File: src/rtl/fifo_wr_arbiter.sv
// Round-robin write-port arbiter: NREQ producers share one async-FIFO write port in bursts of up to BURST_LEN words.
// Latency: request seen in IDLE at cycle N -> grant at N+1, first write at N+1; one bubble cycle between grants.
// Backpressure: wfull combinationally masks ack/winc; the owner stalls, holding state and beat count, until space frees.
module fifo_wr_arbiter #(
  parameter int NREQ      = 4,
  parameter int DSIZE     = 8,
  parameter int BURST_LEN = 4,
  localparam int OW       = (NREQ > 1) ? $clog2(NREQ) : 1
) (
  input  logic                  wclk,
  input  logic                  wrst_n,
  input  logic [NREQ-1:0]       req,
  input  logic [NREQ*DSIZE-1:0] req_data,
  input  logic                  wfull,
  output logic [NREQ-1:0]       ack,
  output logic                  winc,
  output logic [DSIZE-1:0]      wdata,
  output logic [OW-1:0]         owner,
  output logic                  busy
);

  localparam logic [0:0] S_IDLE  = 1'b0;
  localparam logic [0:0] S_BURST = 1'b1;

  logic [0:0]       state;
  logic [OW-1:0]    last;
  logic [7:0]       cnt;
  logic [DSIZE-1:0] slice [NREQ];
  logic [OW-1:0]    pick;
  logic             pick_vld;
  logic [OW:0]      idx;
  logic             own_req;
  logic             last_beat;

  // Unpack the flat producer data bus into one word per producer.
  for (genvar g = 0; g < NREQ; g++) begin : g_slice
    assign slice[g] = req_data[g*DSIZE +: DSIZE];
  end

  assign busy      = (state == S_BURST);
  assign own_req   = req[owner];
  assign wdata     = slice[owner];
  assign winc      = |ack;
  assign last_beat = (cnt == 8'(BURST_LEN - 1));

  // Only the owner can be acked, and never while the FIFO reports full.
  always_comb begin
    ack = '0;
    if (busy && own_req && !wfull) begin
      ack[owner] = 1'b1;
    end
  end

  // Round-robin search: first requester starting just after the previous owner.
  always_comb begin
    pick     = '0;
    pick_vld = 1'b0;
    idx      = '0;
    for (int i = 1; i <= NREQ; i++) begin
      idx = {1'b0, last} + (OW+1)'(i);
      if (idx >= (OW+1)'(NREQ)) begin
        idx = idx - (OW+1)'(NREQ);
      end
      if (!pick_vld && req[idx[OW-1:0]]) begin
        pick_vld = 1'b1;
        pick     = idx[OW-1:0];
      end
    end
  end

  // Grant / burst state machine; a full FIFO stalls the burst without revoking ownership.
  always_ff @(posedge wclk or negedge wrst_n) begin
    if (!wrst_n) begin
      state <= S_IDLE;
      owner <= '0;
      last  <= OW'(NREQ - 1);
      cnt   <= '0;
    end else begin
      case (state)
        S_IDLE: begin
          if (pick_vld) begin
            owner <= pick;
            last  <= pick;
            cnt   <= '0;
            state <= S_BURST;
          end
        end
        S_BURST: begin
          if (!own_req) begin
            state <= S_IDLE;
          end else if (winc) begin
            cnt <= cnt + 8'd1;
            if (last_beat) begin
              state <= S_IDLE;
            end
          end
        end
        default: state <= S_IDLE;
      endcase
    end
  end

endmodule
File: config.mk
export PLATFORM = ihp-sg13g2
export DESIGN_NAME = fifo_wr_arbiter
export DESIGN_NICKNAME = d
export VERILOG_FILES = /design/src/rtl/fifo_wr_arbiter.sv
export SDC_FILE = /design/constraint.sdc
export NUM_CORES = 1
export LEC_CHECK = 0
export ABC_AREA = 1
export BUFFER_PORTS_ARGS = -buffer_cell sg13g2_buf_2
export CORE_MARGIN = 25
export CORE_UTILIZATION = 50
export CTS_BUF_LIST = sg13g2_buf_2 sg13g2_buf_4 sg13g2_buf_8
export CTS_CLUSTER_SIZE = 8
export DETAILED_ROUTE_END_ITERATION = 10
export GPL_TIMING_DRIVEN = 0
export PLACE_DENSITY = 0.81
export SLEW_MARGIN = 20
export SYNTH_ARGS = -nofsm -noshare
export SYNTH_HDL_FRONTEND = slang
export SYNTH_SLANG_ARGS = --single-unit
export TNS_END_PERCENT = 10
File: constraint.sdc
create_clock -name wclk -period 2.6 [get_ports wclk]
set_input_delay 0.39 -clock wclk [delete_from_list [all_inputs] [get_ports wclk]]
set_output_delay 0.39 -clock wclk [all_outputs]
set_load 0.02 [all_outputs]
==> results.py, run 1 <==
metrics = {
    "critical_path": {
        "cp_data_arrival_time_ns": 1.73,
        "reg2reg_slack_ns": 0.91,
        "critPathKind": "reg -> out",
        "crit_fanout": 8,
        "crit_path_end_kind": "output pin",
        "required_ns": 2.21,
        "start_kind": "flop",
    },
    "global_route": {
        "grt_pass1_wl_um": 9090,
        "overflow": 0,
        "antenna_found_initial": 0,
        "grt_max_degree": 9,
        "grt_pass1_vias": 1425,
        "grt_use_total": 0.0582,
    },
    "die": {
        "die_area_mm2": 0.0133,
        "nWellTaps": 0,
        "die_height_um": 115,
        "top_level_ports": 55,
        "placeableCoreArea_mm2": 0.00392,
        "die_width_um": 115,
        "start_util": 0.545,
        "row_count": 16,
    },
    "synthesis": {
        "synth_cells": 190,
        "ys_types": 23,
        "avgSynthCellArea_um2": 11.2,
        "synth_seq_cells": 13,
        "synth.most_common_cell": "nand2_1",
        "yosysTopAreaCellShare": 0.298,
        "yosysWarnings": 1,
        "ys.flop_type": "dfrbpq_1",
        "synth_top_area_cell": "dfrbpq_1",
        "yosys-top-cells-count": "nand2_1, nor2_1, nand3_1",
        "synth_nets": 229,
        "ys_top_cells_by_area": "dfrbpq_1, nand2_1, nand3_1",
        "syn_area_mm2": 0.00214,
        "seq_area_frac_synth": 0.298,
    },
    "drt": {
        "drt_iter0_markers": 101,
        "vias": 1430,
        "wire_per_inst_um": 22.4,
        "dr.pass1.iters": 4,
        "wirelength_um": 5760,
        "vias_per_cell": 5.56,
        "ant_nets": 0,
        "drc": 0,
    },
    "timing": {
        "rsz0062_at_grt": "false",
        "worst_slack_ns": 0.481,
        "min_period_ns": 2.12,
        "timing.final.crit_share": 0.815,
        "slew_headroom": 0.881,
        "worstMarginPinSlew_ns": 0.298,
        "max_freq_mhz": 472,
        "final_max_slew_viol_count": 0,
        "tns_ns": 0,
        "setup_violations": 0,
        "timing.hold.ws_ns": 0.324,
        "hold_violations": 0,
        "drv_fanout": 0,
        "skew_ns": 0.00485,
    },
    "clocking": {
        "root_buffer": "buf_2",
        "clock_sinks": 13,
        "h-tree-depth": 1,
        "hold_buffers": 0,
        "insertion_delay_ns": 0.18,
        "ctsResizeCount": 0,
        "cts_setup_buffers": 0,
        "cts_tree": "built",
        "cts_made_buffers": 3,
        "cts.clk_slew.worst_paths_ns": 0.08,
        "cts_buffer_depth": 2,
    },
    "placed_design": {
        "gp_congestion": 0.621,
        "post-place-ws_ns": 0.704,
        "dp.final_hpwl_um": 5010,
        "port_buffers": 54,
    },
    "min_path": {
        "hp-class": "reg -> reg",
    },
    "final_layout": {
        "area_growth_pct": 27.5,
        "utilization": 0.695,
        "nets": 297,
        "nFillCells": 197,
        "diodes": 0,
        "drive_gt1_frac": 0.280,
    },
    "power": {
        "p_leak_nw": 93.1,
        "power_density_mw_per_mm2": 459,
        "peakVddDrop_mv": 7.73,
    },
    "outcome": {
        "status": "completed",
    },
    "job": {
        "max-cap-violations": 0,
    },
}
-- routing by layer --
| layer | vias up | share of wire | routed length [µm] | track usage |
|---|---|---|---|---|
| Metal2 | 637 | 0.44 | 2530 | 0.122 |
| Metal5 | - | 0 | 0 | 0 |
| Metal1 | 759 | - | - | - |
| Metal4 | 0 | 0.023 | 130 | 0 |
| Metal3 | 34 | 0.54 | 3100 | 0.111 |
-- logic make-up after synthesis --
family | Yosys count | share of synthesized area
compound gates | 19 | 0.0907
xor+xnor | 2 | 0.0136
buf+inv | 24 | 0.102
simple gates | 132 | 0.495
flops | 13 | 0.298
-- where the power goes --
group	internal (mW)	switching, mW
logic	0.315	0.460
registers	0.358	0.0504
clock network	0.0244	0.0418
total	0.697	0.552
-- sequential cells by signal, indices dropped and copies added (netlist names) --
name	cells
owner	2
busy	1
cnt	8
last	2
-- worst max-delay path: stages (launching register included) --
cell and delay [ns]:
dfrbpq_1 0.26, nor2b_1 0.13, buf_2 0.09, buf_1 0.17
a22oi_1 0.09, nand2_1 0.08, nand3_1 0.22, buf_8 0.14
buf_1 0.14, nor2b_1 0.09, buf_2 0.12
-- worst paths after layout --
| path | to | cells past startpoint | startpoint |
|---|---|---|---|
| setup / recovery | ack[0] | 10 | owner[1] |
| hold / removal | cnt[7] | 2 | cnt[7] |
| setup reg to reg | cnt[1] | 10 | last[0] |
| hold reg to reg | cnt[7] | 2 | cnt[7] |
| max in group asynchronous | busy | 2 | wrst_n |
| min in group asynchronous | cnt[2] | 2 | wrst_n |
-- placed cells by master (no fill, tap or decap), types with 5 or more instances in the layout --
master,Yosys,final
a22oi_1,12,12
buf_1,0,9
buf_2,1,58
dfrbpq_1,13,13
inv_1,18,19
nand2_1,68,68
nand2_2,6,6
nand3_1,19,19
nor2_1,21,21
nor2b_1,5,5
nor3_1,5,5
-- through the flow --
stage,std cells,total power [mW],cell area [µm²]
4_1_cts,257,1.25,2720
3_3_place_gp,244,1.13,2630
3_5_place_dp,253,1.18,2690
6_report,257,1.25,2720
2_1_floorplan,190,0.931,2140
5_1_grt,257,1.35,2720
-- area by class of cell --
cell class              instances  area (µm²)  area share
inverters                      20         116      0.0426
repair buffers                 63         555       0.204
clock buffers                   3        27.2     0.00999
clock inverters                 1        5.44     0.00200
multi-input cells             153        1280       0.470
plain buffers                   4         102      0.0373
flip-flops and latches         13         637       0.234
No activity file was read; power rests on OpenSTA's default activity.
==> run 2, diff against run 1 <==
clock period = 2.15 ns   (was 2.6 ns; I/O delays follow)
==> run 2 against run 1 <==
Net effect: utilization up 0.19 points; worst setup slack worse by 0.26 ns; clock skew up 0.00096 ns; critical path depth stayed put; total power up 21%; die area is the same; global-route usage unchanged; wire length up 0.47%; via count grew 2.0%; first-iteration DRC count fell by 14%; register-to-register slack lost 0.47 ns; clock-buffer cell count unchanged.
==> results.py, run 2 (synthesized netlist as in run 1, its figures left out) <==
metrics = {
    "final_layout": {
        "diodes": 0,
        "regMostFlops": "cnt",
        "area_growth_pct": 27.9,
        "largest_reg_flops": 8,
        "stdcell_count": 258,
        "reg_top3": "cnt (8), last (2), owner (2)",
        "drive_gt1_frac": 0.279,
        "nets": 298,
        "final_cell_mix": "nand2_1, buf_2, nor2_1, inv_1, nand3_1",
        "layout_commonest_cell": "nand2_1",
        "fin_area_mm2": 0.00273,
    },
    "critical_path": {
        "crit_path_end_kind": "output pin",
        "start_kind": "flop",
        "required_ns": 1.83,
        "cp_data_arrival_time_ns": 1.61,
        "crit_fanout": 8,
        "critPathKind": "reg -> out",
    },
    "global_route": {
        "grt_max_degree": 9,
        "grt_pass1_vias": 1425,
        "grt_use_total": 0.0582,
        "overflow": 0,
        "grt_pass1_wl_um": 9090,
        "antenna_found_initial": 0,
    },
    "drt": {
        "wl_metal2_um": 2630,
        "metal4_wirelength_um": 78,
        "wirelength_um": 5790,
        "vias": 1458,
        "wire_per_inst_um": 22.4,
        "drt_iter0_markers": 87,
        "routed-wl-metal3_um": 3080,
        "vias_per_cell": 5.65,
        "drc": 0,
        "dr.pass1.iters": 4,
        "ant_nets": 0,
    },
    "timing": {
        "timing.final.crit_share": 0.898,
        "skew_ns": 0.00581,
        "hold_violations": 0,
        "timing.hold.ws_ns": 0.324,
        "min_period_ns": 1.93,
        "setup_violations": 0,
        "max_freq_mhz": 518,
        "worstMarginPinSlew_ns": 0.299,
        "tns_ns": 0,
        "final_max_slew_viol_count": 0,
        "rsz0062_at_grt": "false",
        "slew_headroom": 0.881,
        "drv_fanout": 0,
    },
    "power": {
        "peakVddDrop_mv": 9.33,
        "power_density_mw_per_mm2": 555,
        "p_leak_nw": 92.4,
    },
    "die": {
        "top_level_ports": 55,
        "die_area_mm2": 0.0133,
        "die_height_um": 115,
        "row_count": 16,
        "placeableCoreArea_mm2": 0.00392,
        "die_width_um": 115,
        "nWellTaps": 0,
        "start_util": 0.545,
    },
    "clocking": {
        "cts_made_buffers": 3,
        "ctsResizeCount": 0,
        "root_buffer": "buf_2",
        "cts_buffer_depth": 2,
        "clock_sinks": 13,
        "insertion_delay_ns": 0.18,
        "cts.clk_slew.worst_paths_ns": 0.07,
        "cts_tree": "built",
        "h-tree-depth": 1,
    },
    "outcome": {
        "status": "completed",
    },
    "placed_design": {
        "dp.final_hpwl_um": 5010,
        "dpl_cell_area_mm2": 0.00269,
        "dp.cells": 253,
        "gp_congestion": 0.621,
        "port_buffers": 54,
    },
    "job": {
        "max-cap-violations": 0,
    },
    "min_path": {
        "hp-class": "reg -> reg",
    },
}
-- run 2: layout make-up --
type | instances | area, µm²
sequential | 13 | 637
clock inverter | 1 | 5.44
multi-input combinational | 153 | 1280
buffer | 4 | 102
inverter | 20 | 116
fill | 199 | 1190
timing repair buffer | 64 | 562
clock buffer | 3 | 27.2
-- run 2: worst paths after layout --
path / to / from / slack [ns] / depth (start not counted)
max in group asynchronous: busy / wrst_n / 1.57 / 2
max reg2reg: cnt[1] / last[0] / 0.44 / 10
min: cnt[7] / cnt[7] / 0.32 / 2
max: ack[0] / owner[1] / 0.22 / 10
min in group asynchronous: cnt[2] / wrst_n / 0.50 / 2
min reg2reg: cnt[7] / cnt[7] / 0.32 / 2
-- run 2: per-layer routing --
layer,vias up,global-route usage,part of all wire
Metal5,-,0,0
Metal4,0,0,0.013
Metal3,30,0.111,0.53
Metal2,664,0.122,0.45
Metal1,764,-,-
-- run 2: worst max-delay path, cell delays in order (launching register included) --
cell and delay (ns):
dfrbpq_1 0.26, nor2b_1 0.13, buf_2 0.10, buf_1 0.17, a22oi_1 0.09, nand2_1 0.08
nand3_1 0.14, buf_8 0.11, buf_1 0.14, nor2b_1 0.09, buf_2 0.12
-- run 2: power breakdown --
group          switching [mW]  total [mW]  internal, mW
logic                   0.560       0.943         0.383
clock network          0.0497      0.0792        0.0295
registers              0.0609       0.494         0.433
total                   0.670        1.52         0.845
-- run 2: metrics by stage --
step | utilization | setup WS (ns) | power (mW)
2_1_floorplan | - | 0.734 | 1.13
3_3_place_gp | 0.670 | 0.669 | 1.37
3_5_place_dp | 0.687 | 0.321 | 1.43
4_1_cts | 0.695 | 0.0974 | 1.51
5_1_grt | 0.697 | 0.0261 | 1.63
6_report | 0.697 | 0.219 | 1.52
-- run 2: repair_timing --
item                                    in CTS  in global routing
endpoints found under the setup margin       0                  4
endpoints found under the hold margin        0                  0
hold buffers                                 0                  0
setup buffers                                0                  1
==> run 3, diff against run 2 <==
clock period = 2.1 ns   (was 2.15 ns; I/O delays follow)
==> run 3 against run 2 <==
Net effect: combinational power rose by 2.5%; utilization about the same; hold slack unchanged; non-clock buffer count is the same; total power rose by 2.5%; final cell count stayed put; wire length is 0.12% lower; worst setup slack improved by 0.020 ns; first-iteration DRC count is the same; critical path type unchanged; critical endpoint unchanged.
==> results.py, run 3 (synthesized netlist as in run 1, its figures left out) <==
metrics = {
    "clocking": {
        "cts_buffer_depth": 2,
        "cts.clk_slew.worst_paths_ns": 0.07,
        "insertion_delay_ns": 0.18,
        "root_buffer": "buf_2",
        "cts_tree": "built",
        "cts_made_buffers": 3,
        "h-tree-depth": 1,
        "clock_sinks": 13,
    },
    "power": {
        "peakVddDrop_mv": 9.55,
        "power_mw": 1.55,
        "power_density_mw_per_mm2": 569,
        "p_leak_nw": 92.5,
    },
    "final_layout": {
        "drive_gt1_frac": 0.283,
        "final_cell_mix": "nand2_1, buf_2, nor2_1, inv_1, nand3_1",
        "regMostFlops": "cnt",
        "area_growth_pct": 28.0,
        "multi_input_area_mm2": 0.00128,
        "nets": 298,
        "ff_latch_area_um2": 637,
        "reg_top3": "cnt (8), last (2), owner (2)",
        "largest_reg_flops": 8,
        "layout_commonest_cell": "nand2_1",
        "stdcell_count": 258,
        "diodes": 0,
        "nFillCells": 198,
    },
    "timing": {
        "skew_ns": 0.00581,
        "final_max_slew_viol_count": 0,
        "drv_fanout": 0,
        "worstMarginPinSlew_ns": 0.299,
        "hold_violations": 0,
        "rsz0062_at_grt": "false",
        "max_freq_mhz": 537,
        "slew_headroom": 0.881,
        "setup_violations": 0,
        "timing.final.crit_share": 0.887,
        "tns_ns": 0,
        "min_period_ns": 1.86,
    },
    "critical_path": {
        "crit_chain": "nor2b_1, buf_2, buf_2, a22oi_1, nand2_1, nand3_1, buf_8, buf_1, nor2b_1, buf_2",
        "timing.rr.start": "last[0]",
        "critPathKind": "reg -> out",
        "start_kind": "flop",
        "startpoint": "owner[1]",
        "crit_fanout": 8,
        "crit_path_end_kind": "output pin",
        "cp_slowest_cell": "dfrbpq_1",
        "cpPeakStageDelay_ns": 0.26,
        "required_ns": 1.78,
        "cp_data_arrival_time_ns": 1.55,
        "cp_common_cell": "buf_2",
    },
    "min_path": {
        "min_from": "cnt[7]",
        "hp-class": "reg -> reg",
    },
    "global_route": {
        "antenna_found_initial": 0,
        "grt_pass1_wl_um": 9090,
        "grt_pass1_vias": 1425,
        "grt_use_total": 0.0582,
        "overflow": 0,
        "grt_max_degree": 9,
    },
    "placed_design": {
        "gp_congestion": 0.621,
        "port_buffers": 54,
        "dp.cells": 253,
        "dp.final_hpwl_um": 5010,
    },
    "die": {
        "die_height_um": 115,
        "top_level_ports": 55,
        "start_util": 0.545,
        "die_width_um": 115,
        "row_count": 16,
        "die_area_mm2": 0.0133,
        "placeableCoreArea_mm2": 0.00392,
        "nWellTaps": 0,
    },
    "drt": {
        "dr.pass1.iters": 4,
        "drt_iter0_markers": 87,
        "ant_nets": 0,
        "vias_per_cell": 5.64,
        "wirelength_um": 5780,
        "wire_per_inst_um": 22.4,
        "vias": 1455,
        "drc": 0,
    },
    "job": {
        "max-cap-violations": 0,
    },
    "outcome": {
        "status": "completed",
    },
}
run 3: final timing paths:
kind	slack [ns]	endpoint	cells past startpoint
setup / recovery	0.24	ack[0]	10
hold / removal	0.32	cnt[7]	2
setup reg to reg	0.39	cnt[1]	10
hold reg to reg	0.32	cnt[7]	2
max in group asynchronous	1.52	busy	2
min in group asynchronous	0.49	cnt[2]	2
run 3: repair_timing:
action,4_1_cts,5_1_grt
hold buffers,0,0
setup endpoints to repair,0,4
gates resized for setup,0,1
setup buffers,0,1
run 3: metrics by stage:
step	util	hold slack [ns]	setup WS [ns]	area (µm²)
after floorplan	-	0.279	0.692	2140
after global placement	0.670	0.290	0.627	2630
after detailed placement	0.687	0.306	0.279	2690
after CTS	0.695	0.329	0.0549	2720
after global routing	0.697	0.349	0.0603	2730
final	0.697	0.324	0.238	2730
run 3: final cells by class:
class / instances / share of cell area
buffer: 4 / 0.0372
timing repair buffer: 64 / 0.207
sequential: 13 / 0.233
clock buffer: 3 / 0.00996
inverter: 20 / 0.0425
multi-input combinational: 153 / 0.469
clock inverter: 1 / 0.00199
run 3: power by group:
group | internal [mW] | switching (mW)
Sequential | 0.444 | 0.0623
Clock | 0.0302 | 0.0509
Combinational | 0.394 | 0.573
Total | 0.868 | 0.686
run 3: worst max-delay path: cells and delay by family, from the launching register on:
kind | cells | cell delay, ns
buffers and inverters | 5 | 0.60
flip-flops | 1 | 0.26
AO/OA/AOI/OAI | 1 | 0.07
AND/OR/NAND/NOR | 4 | 0.44
run 3: metal layers:
| layer | wire [µm] | track usage | share of wire |
|---|---|---|---|
| Metal5 | 0 | 0 | 0 |
| Metal2 | 2610 | 0.122 | 0.45 |
| Metal3 | 3080 | 0.111 | 0.53 |
| Metal4 | 90 | 0 | 0.016 |
